## src/rtl/bram_log_arbiter_pkg.sv

```systemverilog
// bram_log_arbiter_pkg: state encodings, grant constants and defaults for the logging BRAM arbiter
package bram_log_arbiter_pkg;
  typedef enum logic [1:0] {IDLE = 2'b00, GNT0 = 2'b01, GNT1 = 2'b10} state_t;
  localparam logic [1:0] GNT_NONE = 2'b00;
  localparam logic [1:0] GNT_M0 = 2'b01;
  localparam logic [1:0] GNT_M1 = 2'b10;
  localparam int TIMEOUT_DEF = 255;
endpackage

```

## src/rtl/bram_arb_watchdog.sv

```systemverilog
// bram_arb_watchdog: stalled-strobe counter that fires a one-cycle abort and a sticky flag
module bram_arb_watchdog
  import bram_log_arbiter_pkg::*;
#(
  parameter int TIMEOUT = TIMEOUT_DEF
) (
  input  logic wb_clk_i,
  input  logic reset_n,
  input  logic active,
  input  logic stb,
  input  logic ack,
  output logic fire,
  output logic flag
);
  localparam int CW = $clog2(TIMEOUT + 1);
  logic [CW-1:0] cnt;
  assign fire = active & (cnt == CW'(TIMEOUT));
  always_ff @(posedge wb_clk_i)
    if (!reset_n) begin
      cnt  <= '0;
      flag <= 1'b0;
    end else begin
      cnt  <= (!active || ack) ? '0 : (stb && cnt != CW'(TIMEOUT)) ? cnt + 1'b1 : cnt;
      flag <= flag | fire;
    end
endmodule

```

## src/rtl/bram_log_arbiter.sv

```systemverilog
// bram_log_arbiter: two-master round-robin Wishbone arbiter for the shared logging BRAM
// Optional watchdog enabled by defining BRAM_ARB_TIMEOUT_EN.
module bram_log_arbiter
  import bram_log_arbiter_pkg::*;
#(
  parameter int ADR_W   = 32,
  parameter int DAT_W   = 32,
  parameter int TIMEOUT = TIMEOUT_DEF
) (
  input  logic             wb_clk_i,
  input  logic             reset_n,
  input  logic             m0_cyc_i,
  input  logic             m0_stb_i,
  input  logic             m0_we_i,
  input  logic [3:0]       m0_sel_i,
  input  logic [ADR_W-1:0] m0_adr_i,
  input  logic [DAT_W-1:0] m0_dat_i,
  output logic [DAT_W-1:0] m0_dat_o,
  output logic             m0_ack_o,
  output logic             m0_err_o,
  input  logic             m1_cyc_i,
  input  logic             m1_stb_i,
  input  logic             m1_we_i,
  input  logic [3:0]       m1_sel_i,
  input  logic [ADR_W-1:0] m1_adr_i,
  input  logic [DAT_W-1:0] m1_dat_i,
  output logic [DAT_W-1:0] m1_dat_o,
  output logic             m1_ack_o,
  output logic             m1_err_o,
  output logic             s_cyc_o,
  output logic             s_stb_o,
  output logic             s_we_o,
  output logic [3:0]       s_sel_o,
  output logic [ADR_W-1:0] s_adr_o,
  output logic [DAT_W-1:0] s_dat_o,
  input  logic [DAT_W-1:0] s_dat_i,
  input  logic             s_ack_i,
  output logic [1:0]       gnt_o,
  output logic             timeout_flag_o
);
  state_t state, state_nxt;
  logic last_m1, last_m1_nxt;
  logic g0, g1, c0, c1, abort;
  logic [1:0] lock;
  always_ff @(posedge wb_clk_i)
    if (!reset_n) begin
      state   <= IDLE;
      last_m1 <= 1'b1;
    end else begin
      state   <= state_nxt;
      last_m1 <= last_m1_nxt;
    end
  // a master aborted by the watchdog is ignored until it lets go of cyc
  assign c0 = m0_cyc_i & ~lock[0];
  assign c1 = m1_cyc_i & ~lock[1];
  always_comb begin
    state_nxt   = state;
    last_m1_nxt = last_m1;
    case (state)
      IDLE: state_nxt = (c0 && c1) ? (last_m1 ? GNT0 : GNT1) : c0 ? GNT0 : c1 ? GNT1 : IDLE;
      GNT0:
        if (!m0_cyc_i || abort) begin
          state_nxt   = IDLE;
          last_m1_nxt = 1'b0;
        end
      GNT1:
        if (!m1_cyc_i || abort) begin
          state_nxt   = IDLE;
          last_m1_nxt = 1'b1;
        end
      default: state_nxt = IDLE;
    endcase
  end
  assign g0 = state == GNT0;
  assign g1 = state == GNT1;
  assign gnt_o = g0 ? GNT_M0 : g1 ? GNT_M1 : GNT_NONE;
  assign s_cyc_o = g0 ? m0_cyc_i : g1 ? m1_cyc_i : 1'b0;
  assign s_stb_o = g0 ? m0_cyc_i & m0_stb_i : g1 ? m1_cyc_i & m1_stb_i : 1'b0;
  assign s_we_o  = g0 ? m0_we_i : g1 ? m1_we_i : 1'b0;
  assign s_sel_o = g0 ? m0_sel_i : g1 ? m1_sel_i : 4'h0;
  assign s_adr_o = g0 ? m0_adr_i : g1 ? m1_adr_i : '0;
  assign s_dat_o = g0 ? m0_dat_i : g1 ? m1_dat_i : '0;
  assign m0_dat_o = s_dat_i;
  assign m1_dat_o = s_dat_i;
  assign m0_ack_o = g0 & s_ack_i;
  assign m1_ack_o = g1 & s_ack_i;
`ifdef BRAM_ARB_TIMEOUT_EN
  bram_arb_watchdog #(.TIMEOUT(TIMEOUT)) u_wdog (
    .wb_clk_i(wb_clk_i),
    .reset_n (reset_n),
    .active  (g0 | g1),
    .stb     (s_stb_o),
    .ack     (s_ack_i),
    .fire    (abort),
    .flag    (timeout_flag_o)
  );
  always_ff @(posedge wb_clk_i)
    if (!reset_n) lock <= 2'b00;
    else lock <= {(abort & g1) | (lock[1] & m1_cyc_i), (abort & g0) | (lock[0] & m0_cyc_i)};
  assign m0_err_o = abort & g0;
  assign m1_err_o = abort & g1;
`else
  assign abort = 1'b0;
  assign lock = 2'b00;
  assign m0_err_o = 1'b0;
  assign m1_err_o = 1'b0;
  assign timeout_flag_o = 1'b0;
`endif
endmodule

```

## config.mk

```make
export PLATFORM = ihp-sg13g2
export DESIGN_NAME = bram_log_arbiter
export DESIGN_NICKNAME = d
export VERILOG_FILES = /design/src/rtl/bram_log_arbiter_pkg.sv /design/src/rtl/bram_arb_watchdog.sv /design/src/rtl/bram_log_arbiter.sv
export SDC_FILE = /design/constraint.sdc
export NUM_CORES = 1
export LEC_CHECK = 0
export BUFFER_PORTS_ARGS = -buffer_cell sg13g2_buf_2
export CAP_MARGIN = 30
export CORE_MARGIN = 20
export CORE_UTILIZATION = 28
export DETAILED_ROUTE_END_ITERATION = 12
export PLACE_DENSITY_LB_ADDON = 0.25
export SLEW_MARGIN = 10
export SYNTH_ARGS = -nofsm -noshare
export SYNTH_HDL_FRONTEND = slang
export SYNTH_SLANG_ARGS = --single-unit
```

## constraint.sdc

```tcl
create_clock -name wb_clk_i -period 1 [get_ports wb_clk_i]
set_clock_uncertainty 0.05 [all_clocks]
set_input_delay 0.1 -clock wb_clk_i [delete_from_list [all_inputs] [get_ports wb_clk_i]]
set_output_delay 0.1 -clock wb_clk_i [all_outputs]
set_load 0.05 [all_outputs]
```

# Yosys cells after proc, flatten, opt, wreduce, memory -nomap -nowiden
# Cells that the tools add are included.
# classes
eq_ne	4
muxes	24
bitwise	4
n_reduce_logical	5
# op_table
op	count
$mux 32	4
$mux 2	8
$mux 1	8
$mux 4	2
$pmux 2 s3	1
$and 1x1->1	4
$ne 2x2->1 const B	2
$reduce_and 3->1	1
$eq 2x1->1 const B	1
$eq 2x2->1 const B	1
$logic_not 2->1	1
$pmux 1 s2	1
$reduce_and 2->1	1
$reduce_bool 2->1	1
$logic_and 1x1->1	1
# totals
regBits	3
inputBits	177
out_inout_bits	142
elab_cells	39

# Longest topological paths before layout
# Gate-level depths: netlist of the first run.
# logic_depth
ltp_word	4
mapped_depth	5
mapped_depth_nobuf	3

# Worst setup path after synthesis of the first run
# OpenSTA, ideal clock, no wires.
# synth_timing
kind	reg2out
from	register state[1]
to	output port s_adr_o[0]
arrival_time_ps	812
t_required_ps	850
path_slack_ps	38
path_stages_with_launch	6
path_buffers	2
cell_sequence	dfrbpq_1 -> nor2b_2 -> buf_8 -> buf_16 -> a22oi_1 -> inv_1
# synth_via
elab_chain_len	3
elab_cells_between_ends	4
classes_between	2 x eq/ne; 2 x mux
# synth_rtl
item	line	text
start, declared	bram_log_arbiter.sv:41	state_t state, state_nxt;
start signal, assigned	bram_log_arbiter.sv:50	state <= state_nxt;
$eq 2x2->1	bram_log_arbiter.sv:75	assign g1 = state == GNT1;
$mux 32	bram_log_arbiter.sv:81	assign s_adr_o = g0 ? m0_adr_i : g1 ? m1_adr_i : '0;
$mux 32 *	bram_log_arbiter.sv:81	
end, declared	bram_log_arbiter.sv:34	output logic [ADR_W-1:0] s_adr_o,
# Every way passes the cells marked *; elsewhere a longest branch is shown, timed or not.

# Worst setup path in the final report of the first run
# layout_timing
from	register state[0]
to	output port s_dat_o[28]
# layout_via
elab_chain_len	3
elab_cells_between_ends	4
classes_between	2 x eq/ne; 2 x mux
# layout_rtl
item	line	text
$eq 2x2->1	bram_log_arbiter.sv:75	
$mux 32	bram_log_arbiter.sv:82	assign s_dat_o = g0 ? m0_dat_i : g1 ? m1_dat_i : '0;
$mux 32 *	bram_log_arbiter.sv:82	
end, declared	bram_log_arbiter.sv:35	output logic [DAT_W-1:0] s_dat_o,
# Marks and branches as above.

==> metrics.md, run 1 <==
| Metric | Value |
|---|---|
| Yosys reg bits | 3 |
| 1st-iter DRT viols | 152 |
| Global Route Usage Sum | 9.01% |
| Hold Path End | last_m1 |
| LEAKAGE | 275 nW |
| Hold Path Class | in -> reg |
| Worst endpoint required time | 0.85 ns |
| Failing checks | negative setup slack |
| Design area | 0.00570 mm2 |
| Hold Path Origin | reset_n |
| Nets | 615 |
| Fin crit share | 113% |
| # clock sinks | 3 |
| Initial Util | 29.3% |
| Area share of the largest cell type after synthesis | 30.3% |
| Largest net degree at the start of global routing | 9 |
| Pwr per Cell Area | 293 mW/mm2 |
| Post-synthesis sequential area ratio | 5.85% |
| CP Class | reg -> out |
| Status | finished, violations left |
| Inst Count DP | 423 |
| Post-route insts no fill | 437 |
| Die Ht | 135 um |
| CTS max path bufs | 2 |
| YS warnings | 1 |
| Antenna-violating nets left | 0 |
| Hold Vio Cnt, Final | 0 |
| WL final | 13.7 mm |
| Drc violations | 0 |
| Max IR drop VDD | 2390 uV |
| Clk root buf | buf_4 |
| Commonest non-fill, non-tap cell in the layout | buf_2 |
| Die X | 135 um |
| Worst rel slew slack | 94.7% |
| Site row count | 24 |
| Largest cells by area after synthesis | a22oi_1 30%, buf_1 20%, inv_1 15% |
| CTS tree | done |
| Syn Inst Count | 249 |
| CP Max Fanout | 8 |
| Area growth from synthesis to layout | 127% |
| Mean Syn Cell Area | 10.1 um2 |
| Max-Cap Viols | 0 |
| I/O pins | 319 |
| Port Buffers | 219 |
| Most frequent cells in the layout | 152 x buf_2, 83 x buf_8, 70 x a22oi_1 |
| Total global routing overflow | 0 |
| Yosys Chip Area | 0.00251 mm2 |
| Fraction of layout cells with a size suffix above 1 | 61.8% |
| Reg clk slew, reported paths | 0.03 ns |
| HPWL Detailed | 10.3 mm |
| Dpl cell area | 0.00399 mm2 |
| Measured slew at the worst slew-check pin | 0.133 ns |
| Worst skew pair latency | 0.16 ns |
| Yosys cell types | 18 |
| Pre-CTS setup slack | -0.0269 ns |
| Core area | 0.00858 mm2 |
| Wire per inst | 31.3 um |
| Critical Path AT | 0.98 ns |
| PnR Total Power | 0.00167 W |
| Max-fanout violation count | 0 |
| Reg-to-Reg Start | state[0] |
| Vias | 2213 |
| Clock buffer count from CTS | 3 |
| RSZ-0062 raised after global routing | true |
| First-pass GRT wire length | 17.2 mm |
| Post-Syn Area | 0.00251 mm2 |
| H-tree depth | 1 |
| R2R cell count | 6 |
| Crit. End Element | primary output |
| TNS Setup | -7.19 ns |
| Drt first pass iters | 4 |
| Reg-to-Reg End | last_m1 |
| WHS Path Cells | 2 |
| Max-slew violations | 0 |
| Initial antenna violation count | 0 |
| DRT Metal2 WL | 7.91 mm |
| Die footprint | 0.0182 mm2 |
| Vias in the first global route | 2165 |
| Tap cells | 0 |
| Setup violations, final | 73 |
| Drt via density | 5.06 |
| Metal4 wire length | 610 um |
| R2R Setup Slk | 0.14 ns |
| Final WS setup | -0.135 ns |
| Cell taking the most area after synthesis | a22oi_1 |
| Min Tclk post-route | 1.13 ns |
| Diodes inserted | 0 |
| Worst Setup Start Kind | register |
| Upper clock frequency limit | 0.881 GHz |
| Detail Route Metal3 WL | 5.14 mm |
| GPL Wtd Cong | 0.609 |
[metrics by stage]
stage,util [%],hold WS [ns]
final,66.4,0.0535
after global routing,66.4,0.0460
after CTS,61.3,0.0498
after floorplan,-,0.131
after global placement,46.5,0.150
after detailed placement,46.5,0.150
[timing repair]
action	4_1_cts	5_1_grt
setup buffers	2	8
setup endpoints to repair	75	75
hold buffers	0	0
pin swaps	22	44
gates resized for setup	161	40
[sequential cells by signal, indices dropped and copies added (netlist names)]
register and flops:
state 2, last_m1 1
[synthesized netlist by cell type]
library cell,instances
nor2b_2,1
and3_1,1
a22oi_1,70
tiehi,1
dfrbpq_1,3
nand2b_1,1
a21oi_1,1
inv_1,71
buf_16,7
tielo,1
o21ai_1,2
nor2b_1,2
and2_1,2
nand2_1,3
nand3_1,3
buf_1,69
buf_8,9
nand3b_1,2
[worst max path at each step]
| stage | startpoint | slack (ns) | end |
|---|---|---|---|
| 2_1_floorplan | state[1] | 0.04 | s_adr_o[0] |
| 3_5_place_dp | state[1] | -0.03 | s_adr_o[7] |
| 6_report | state[0] | -0.13 | s_dat_o[28] |
| 4_1_cts | state[0] | -0.12 | s_adr_o[7] |
| 5_1_grt | state[0] | -0.19 | s_dat_o[14] |
| 3_3_place_gp | state[1] | 0.003 | s_adr_o[0] |
[power by group]
part           total (W)  internal (W)  switching (W)
combinational    0.00134      0.000706       0.000635
clock           0.000156      0.000112      0.0000436
sequential      0.000170      0.000167     0.00000339
[critical path, cell delays in order, from the launching register on]
cell	delay [ns]
dfrbpq_2	0.19
nor2b_2	0.15
buf_8	0.11
buf_16	0.08
buf_8	0.07
a22oi_1	0.07
inv_1	0.07
buf_8	0.10
[cell families after synthesis]
family	count (synthesis)	synth area share [%]
other	2	0.578
DFF	3	5.85
and+or+nand+nor	15	5.78
buffers and inverters	156	56.4
AOI/OAI and AO/OA	73	31.3
[layer usage]
| layer | vias to the layer above | part of all wire (%) | global-route usage, % |
|---|---|---|---|
| Metal1 | 1120 | - | - |
| Metal2 | 1006 | 58 | 24.7 |
| Metal3 | 87 | 38 | 12.3 |
| Metal4 | 0 | 4.5 | 0.738 |
| Metal5 | - | 0 | 0 |
[final cells by class]
| class | instances | area, um2 |
|---|---|---|
| Clock buffer | 3 | 43.5 |
| Timing Repair Buffer | 265 | 4100 |
| Clock inverter | 1 | 5.44 |
| Multi-Input combinational cell | 88 | 945 |
| Tie cell | 6 | 43.5 |
| Inverter | 71 | 405 |
| Fill cell | 426 | 2880 |
| Sequential cell | 3 | 151 |
Note: power is estimated with default switching activity, not from simulation.
==> run 2, diff against run 1 <==
--- a/config.mk
+++ b/config.mk
@@ -5,10 +5,11 @@
 export SDC_FILE = /design/constraint.sdc
 export NUM_CORES = 1
 export LEC_CHECK = 0
+export ABC_AREA = 1
 export BUFFER_PORTS_ARGS = -buffer_cell sg13g2_buf_2
 export CAP_MARGIN = 30
 export CORE_MARGIN = 20
-export CORE_UTILIZATION = 28
+export CORE_UTILIZATION = 32
 export DETAILED_ROUTE_END_ITERATION = 12
 export PLACE_DENSITY_LB_ADDON = 0.25
 export SLEW_MARGIN = 10
==> run 2 against run 1 <==
  * The flow still finishes with violations (negative setup slack)
  * Non-clock buffer count shrank 4
  * Utilization down 6.1 points
  * Combinational power decreased by 18%
  * Worst hold slack improved by 0.022 ns
  * Sequential share of layout area rose by 0.056 points
  * Fmax rose by 1.6%
  * Total power is 15% lower
  * Global-route usage is 0.78 points lower
  * Critical path depth is 1 higher
  * Critical endpoint is now s_adr_o[19]
==> metrics.md, run 2 <==
| Metric | Value |
|---|---|
| Worst rel slew slack | 95.2% |
| Largest registers | state x2, last_m1 x1 |
| YS warnings | 1 |
| Commonest non-fill, non-tap cell in the layout | buf_2 |
| Post-synthesis sequential area ratio | 4.77% |
| Hold_ws | 0.0760 ns |
| Cell taking the most area after synthesis | nand2_2 |
| Area share of the largest cell type after synthesis | 24.4% |
| Hold Path Class | in -> reg |
| Post-synthesis xor/xnor area fraction | 0% |
| Crit. End Element | primary output |
| Number of hold buffers added after CTS | 0 |
| Worst endpoint required time | 0.85 ns |
| Fin crit share | 112% |
| Failing checks | negative setup slack |
| Max IR drop VDD | 2430 uV |
| Status | finished, violations left |
| CP Max Fanout | 8 |
| CTS tree | done |
| Reg-to-Reg End | last_m1 |
| Measured slew at the worst slew-check pin | 0.121 ns |
| Vias in the first global route | 2188 |
| Largest register FFs | 2 |
| Die footprint | 0.0191 mm2 |
| Largest cells by area after synthesis | nand2_2 24%, o21ai_1 21%, buf_1 16% |
| Clock buffer count from CTS | 3 |
| First-pass GRT wire length | 17.2 mm |
| 1st-iter DRT viols | 121 |
| # clock sinks | 3 |
| Mean Syn Cell Area | 9.51 um2 |
| Worst skew pair latency | 0.15 ns |
| Critical Path AT | 0.97 ns |
| Top cell by count, worst path | buf_8 |
| Setup violations, final | 71 |
| Largest family of logic cells by synthesized area | buffers and inverters |
| Max-fanout violation count | 0 |
| Die Ht | 138 um |
| Initial antenna violation count | 0 |
| Compound-gate portion of the synthesized area | 21.2% |
| Area growth from synthesis to layout | 81.0% |
| Total global routing overflow | 0 |
| Max-Cap Viols | 0 |
| Nets | 686 |
| Hold Vio Cnt, Final | 0 |
| Yosys reg bits | 3 |
| H-tree depth | 1 |
| Antenna-violating nets left | 0 |
| Hold Path Origin | reset_n |
| Diodes inserted | 0 |
| Drt via density | 4.57 |
| CP Class | reg -> out |
| Largest net degree at the start of global routing | 9 |
| WL final | 12.3 mm |
| Simple-gate share of the synthesized area | 28.9% |
| Tap cells | 0 |
| Post-synth top flop | dfrbpq_1 |
| Fraction of synthesized area in multiplexers | 0% |
| Hold Path End | state[1] |
| Most frequent cells in the layout | 151 x buf_2, 77 x buf_4, 75 x inv_1 |
| CTS max path bufs | 2 |
| Syn Inst Count | 324 |
| Pwr per Cell Area | 255 mW/mm2 |
| Post-Syn Area | 0.00308 mm2 |
| Dpl cell area | 0.00453 mm2 |
| Most numerous cell in the Yosys netlist | inv_1 |
| Crit-path slowest cell | dfrbpq_2 |
| Fillers | 528 |
| Slowest cell delay on critical path | 0.19 ns |
| Design area | 0.00558 mm2 |
| GPL Wtd Cong | 0.589 |
| LEAKAGE | 295 nW |
| Commonest cells post-synth | 75 x inv_1, 70 x o21ai_1, 69 x buf_1, 69 x nand2_2, 8 x buf_4 |
| Yosys cell types | 17 |
| Die X | 138 um |
| Global Route Usage Sum | 8.23% |
| WHS Path Cells | 3 |
| Fraction of layout cells with a size suffix above 1 | 65.0% |
| Final Util | 60.3% |
| Clk root buf | buf_4 |
| TNS Setup | -5.62 ns |
| Core area | 0.00925 mm2 |
| Reg clk slew, reported paths | 0.03 ns |
| Drt first pass iters | 4 |
| RSZ-0062 raised after global routing | true |
| Final WS setup | -0.117 ns |
| Worst Setup Start Kind | register |
| R2R cell count | 6 |
| Drc violations | 0 |
| Max-slew violations | 0 |
| Reg-to-Reg Start | state[1] |
| Site row count | 25 |
| Port Buffers | 219 |
| HPWL Detailed | 10.5 mm |
| Wire per inst | 24.3 um |
| Initial Util | 33.3% |
| CP cell instances | inv_4, nor2_2, buf_8, buf_8, buf_2, nand2_2, o21ai_1, buf_4 |
| Upper clock frequency limit | 0.895 GHz |
| R2R Setup Slk | 0.26 ns |
| Min Tclk post-route | 1.12 ns |
| I/O pins | 319 |
| Pre-CTS setup slack | -0.0212 ns |
| Most flop-heavy register | state |
| Vias | 2322 |
==> run 2: cell count changes after synthesis, sizes merged, moves of 3 or more <==
cell / delta
nand2: +72
a22oi: -70
o21ai: +68
inv: +5
nor2: +5
nor2b: -3
==> run 2: power by group <==
group	switching (W)	internal [W]
clock network	0.0000420	0.000112
logic	0.000603	0.000495
registers	0.00000337	0.000166
==> run 2: worst max path at each step <==
stage	slack, ns	from	depth (start not counted)	to
2_1_floorplan	0.009	state[0]	4	s_adr_o[0]
3_3_place_gp	0.02	state[1]	7	s_we_o
3_5_place_dp	-0.02	state[1]	7	s_dat_o[29]
4_1_cts	-0.12	state[1]	8	s_dat_o[17]
5_1_grt	-0.17	state[1]	8	s_adr_o[7]
6_report	-0.12	state[1]	8	s_adr_o[19]
==> run 2: cell type report <==
| class | count | area (um2) | area share (%) |
|---|---|---|---|
| Tie cell | 6 | 43.5 | 0.781 |
| Inverter | 76 | 432 | 7.74 |
| Sequential cell | 3 | 151 | 2.70 |
| Clock buffer | 3 | 43.5 | 0.781 |
| Multi-Input combinational cell | 158 | 1560 | 28.0 |
| Timing Repair Buffer | 261 | 3340 | 59.9 |
| Clock inverter | 1 | 5.44 | 0.0976 |
==> run 2: per-layer routing <==
layer   vias to the layer above  track usage (%)  wire length [um]
Metal1                     1257                -                 -
Metal2                     1008             22.6              7330
Metal3                       57             11.5              4820
Metal4                        0            0.243               203
Metal5                        -                0                 0
==> run 2: logic make-up (layout without fill, tap and decap cells) <==
| kind of cell | after synthesis | in the layout |
|---|---|---|
| AO/OA/AOI/OAI | 72 | 72 |
| buffers and inverters | 161 | 341 |
| flip-flops | 3 | 3 |
| other | 2 | 6 |
| AND/OR/NAND/NOR | 86 | 86 |
==> run 2: timing repair <==
item,4_1_cts,5_1_grt
resized for setup,102,18
setup buffers,12,3
endpoints found under the setup margin,74,74
pin swaps,4,4
==> run 2: critical path, delay by kind of cell, from the launching register on <==
kind	cells	cell delay, ns
simple gates	2	0.11
flops	1	0.19
buf+inv	5	0.45
compound gates	1	0.05
==> run 2: through the flow <==
| step | instances | total power, W |
|---|---|---|
| floorplan | 328 | 0.000994 |
| global placement | 490 | 0.00107 |
| detailed placement | 490 | 0.00108 |
| CTS | 506 | 0.00140 |
| global route | 508 | 0.00149 |
| finish | 508 | 0.00142 |
==> run 3, diff against run 2 <==
--- a/config.mk
+++ b/config.mk
@@ -9,7 +9,7 @@
 export BUFFER_PORTS_ARGS = -buffer_cell sg13g2_buf_2
 export CAP_MARGIN = 30
 export CORE_MARGIN = 20
-export CORE_UTILIZATION = 32
+export CORE_UTILIZATION = 29
 export DETAILED_ROUTE_END_ITERATION = 12
 export PLACE_DENSITY_LB_ADDON = 0.25
 export SLEW_MARGIN = 10
==> constraint.sdc (replaced) <==
create_clock -name wb_clk_i -period 0.95 [get_ports wb_clk_i]
set_clock_uncertainty 0.05 [all_clocks]
set_input_delay 0.095 -clock wb_clk_i [delete_from_list [all_inputs] [get_ports wb_clk_i]]
set_output_delay 0.095 -clock wb_clk_i [all_outputs]
set_load 0.05 [all_outputs]
==> run 3 against run 2 <==
  * The run still ends with negative setup slack unresolved
  * Register-to-register slack worse by 0.07 ns
  * Critical path type unchanged
  * Critical endpoint is now s_dat_o[20]
  * Largest cell class unchanged
  * Highest routed layer unchanged
  * Die area up 7.3%
  * Worst hold slack got worse by 0.0092 ns
  * Sequential power rose by 5%
==> metrics.md, run 3 (synthesis gave the netlist of run 2 again) <==
| Metric | Value |
|---|---|
| First-pass GRT wire length | 17.4 mm |
| H-tree depth | 1 |
| Reg clk slew, reported paths | 0.03 ns |
| Drt via density | 4.50 |
| Clk root buf | buf_4 |
| # clock sinks | 3 |
| Failing checks | negative setup slack |
| Max-slew violations | 0 |
| DRT Metal2 WL | 6.97 mm |
| Max-Cap Viols | 0 |
| Worst endpoint required time | 0.81 ns |
| Die X | 143 um |
| RSZ-0062 raised after global routing | true |
| Measured slew at the worst slew-check pin | 0.123 ns |
| Area growth from synthesis to layout | 75.9% |
| Detail Route Metal3 WL | 5.53 mm |
| Number of hold buffers added after CTS | 0 |
| Commonest non-fill, non-tap cell in the layout | buf_2 |
| Min Tclk post-route | 1.16 ns |
| Die footprint | 0.0205 mm2 |
| Max IR drop VDD | 2320 uV |
| Die Ht | 143 um |
| Nets | 684 |
| Setup violations, final | 71 |
| Fraction of layout cells with a size suffix above 1 | 65.4% |
| Pwr per Cell Area | 273 mW/mm2 |
| GPL Wtd Cong | 0.580 |
| Largest registers | state x2, last_m1 x1 |
| Fillers | 614 |
| Port Buffers | 219 |
| Hold Path Class | in -> reg |
| Most frequent cells in the layout | 149 x buf_2, 80 x buf_4, 75 x inv_1 |
| Drt first pass iters | 4 |
| CTS tree | done |
| Site row count | 26 |
| WHS Path Cells | 3 |
| Post-route insts no fill | 506 |
| Worst Setup Start Kind | register |
| I/O pins | 319 |
| CTS max path bufs | 2 |
| Tap cells | 0 |
| Inst Count DP | 491 |
| Max-fanout violation count | 0 |
| Multi-input logic area | 0.00156 mm2 |
| Hold_ws | 0.0667 ns |
| R2R cell count | 6 |
| Vias | 2276 |
| Status | finished, violations left |
| Final Util | 53.7% |
| Initial antenna violation count | 0 |
| Diodes inserted | 0 |
| Antenna-violating nets left | 0 |
| Upper clock frequency limit | 0.861 GHz |
| Core area | 0.0101 mm2 |
| Largest register FFs | 2 |
| Total global routing overflow | 0 |
| WL final | 12.7 mm |
| Critical Path AT | 1.02 ns |
| TNS Setup | -11.26 ns |
| Hold Vio Cnt, Final | 0 |
| 1st-iter DRT viols | 101 |
| Worst skew pair latency | 0.15 ns |
| CP Class | reg -> out |
| Reg area | 151 um2 |
| LEAKAGE | 347 nW |
| Drc violations | 0 |
| Global Route Usage Sum | 7.90% |
| HPWL Detailed | 10.9 mm |
| Final WS setup | -0.211 ns |
| Fin crit share | 122% |
| Crit. End Element | primary output |
| CP Max Fanout | 8 |
| Metal4 wire length | 184 um |
| Vias in the first global route | 2339 |
| Largest net degree at the start of global routing | 9 |
| Clock buffer count from CTS | 3 |
| Most flop-heavy register | state |
| Initial Util | 30.5% |
| Worst rel slew slack | 95.1% |
| Wire per inst | 25.1 um |
## run 3: changes by cell type in the layout (fill, tap and decap cells not counted)
cell    change
buf_8       +7
buf_2       -2
inv_8       -1
buf_4       +3
buf_1       -3
inv_2       +1
buf_16      -7
## run 3: area by class of cell
type	count	share of cell area, %
tie	6	0.804
sequential	3	2.78
multi-input combinational	158	28.8
clock buffer	3	0.804
clock inverter	1	0.100
inverter	76	7.77
timing repair buffer	259	58.9
## run 3: per-stage QoR
step / instance area, um2 / power (W) / setup WS, ns
2_1_floorplan: 3120 / 0.00105 / -0.0348
3_3_place_gp: 4560 / 0.00114 / 0.00427
3_5_place_dp: 4570 / 0.00115 / -0.483
4_1_cts: 5220 / 0.00144 / -0.197
5_1_grt: 5420 / 0.00155 / -0.254
6_report: 5420 / 0.00148 / -0.211
## run 3: worst max-delay path, stage by stage, from the launching register on
cell and delay (ns):
dfrbpq_2 0.19, inv_4 0.03, buf_2 0.07, nand2_2 0.08
buf_8 0.11, buf_4 0.10, o21ai_1 0.13, buf_4 0.17
## run 3: where the power goes
group	total, W	switching [W]	internal, W
Clock	0.000161	0.0000432	0.000118
Combinational	0.00114	0.000633	0.000507
Sequential	0.000178	0.00000354	0.000175
Total	0.00148	0.000679	0.000799
## run 3: what timing repair did
item                                    4_1_cts  5_1_grt
endpoints found under the setup margin       73       75
setup buffers                                 7        6
gates resized for setup                      96       14
pin swaps                                     5        8
## run 3: worst paths after layout
path	startpoint	endpoint	slack, ns
worst max-delay path	state[1]	s_dat_o[20]	-0.21
worst min-delay path	m1_cyc_i	state[1]	0.07
worst max register to register	state[1]	last_m1	0.19
worst min register to register	last_m1	last_m1	0.31
## run 3: per-layer routing
layer | GRT usage, % | up-vias | share of wire (%)
Metal2 | 20.5 | 979 | 55
Metal4 | 0.440 | 0 | 1.4
Metal5 | 0 | - | 0
Metal1 | - | 1253 | -
Metal3 | 11.7 | 44 | 44
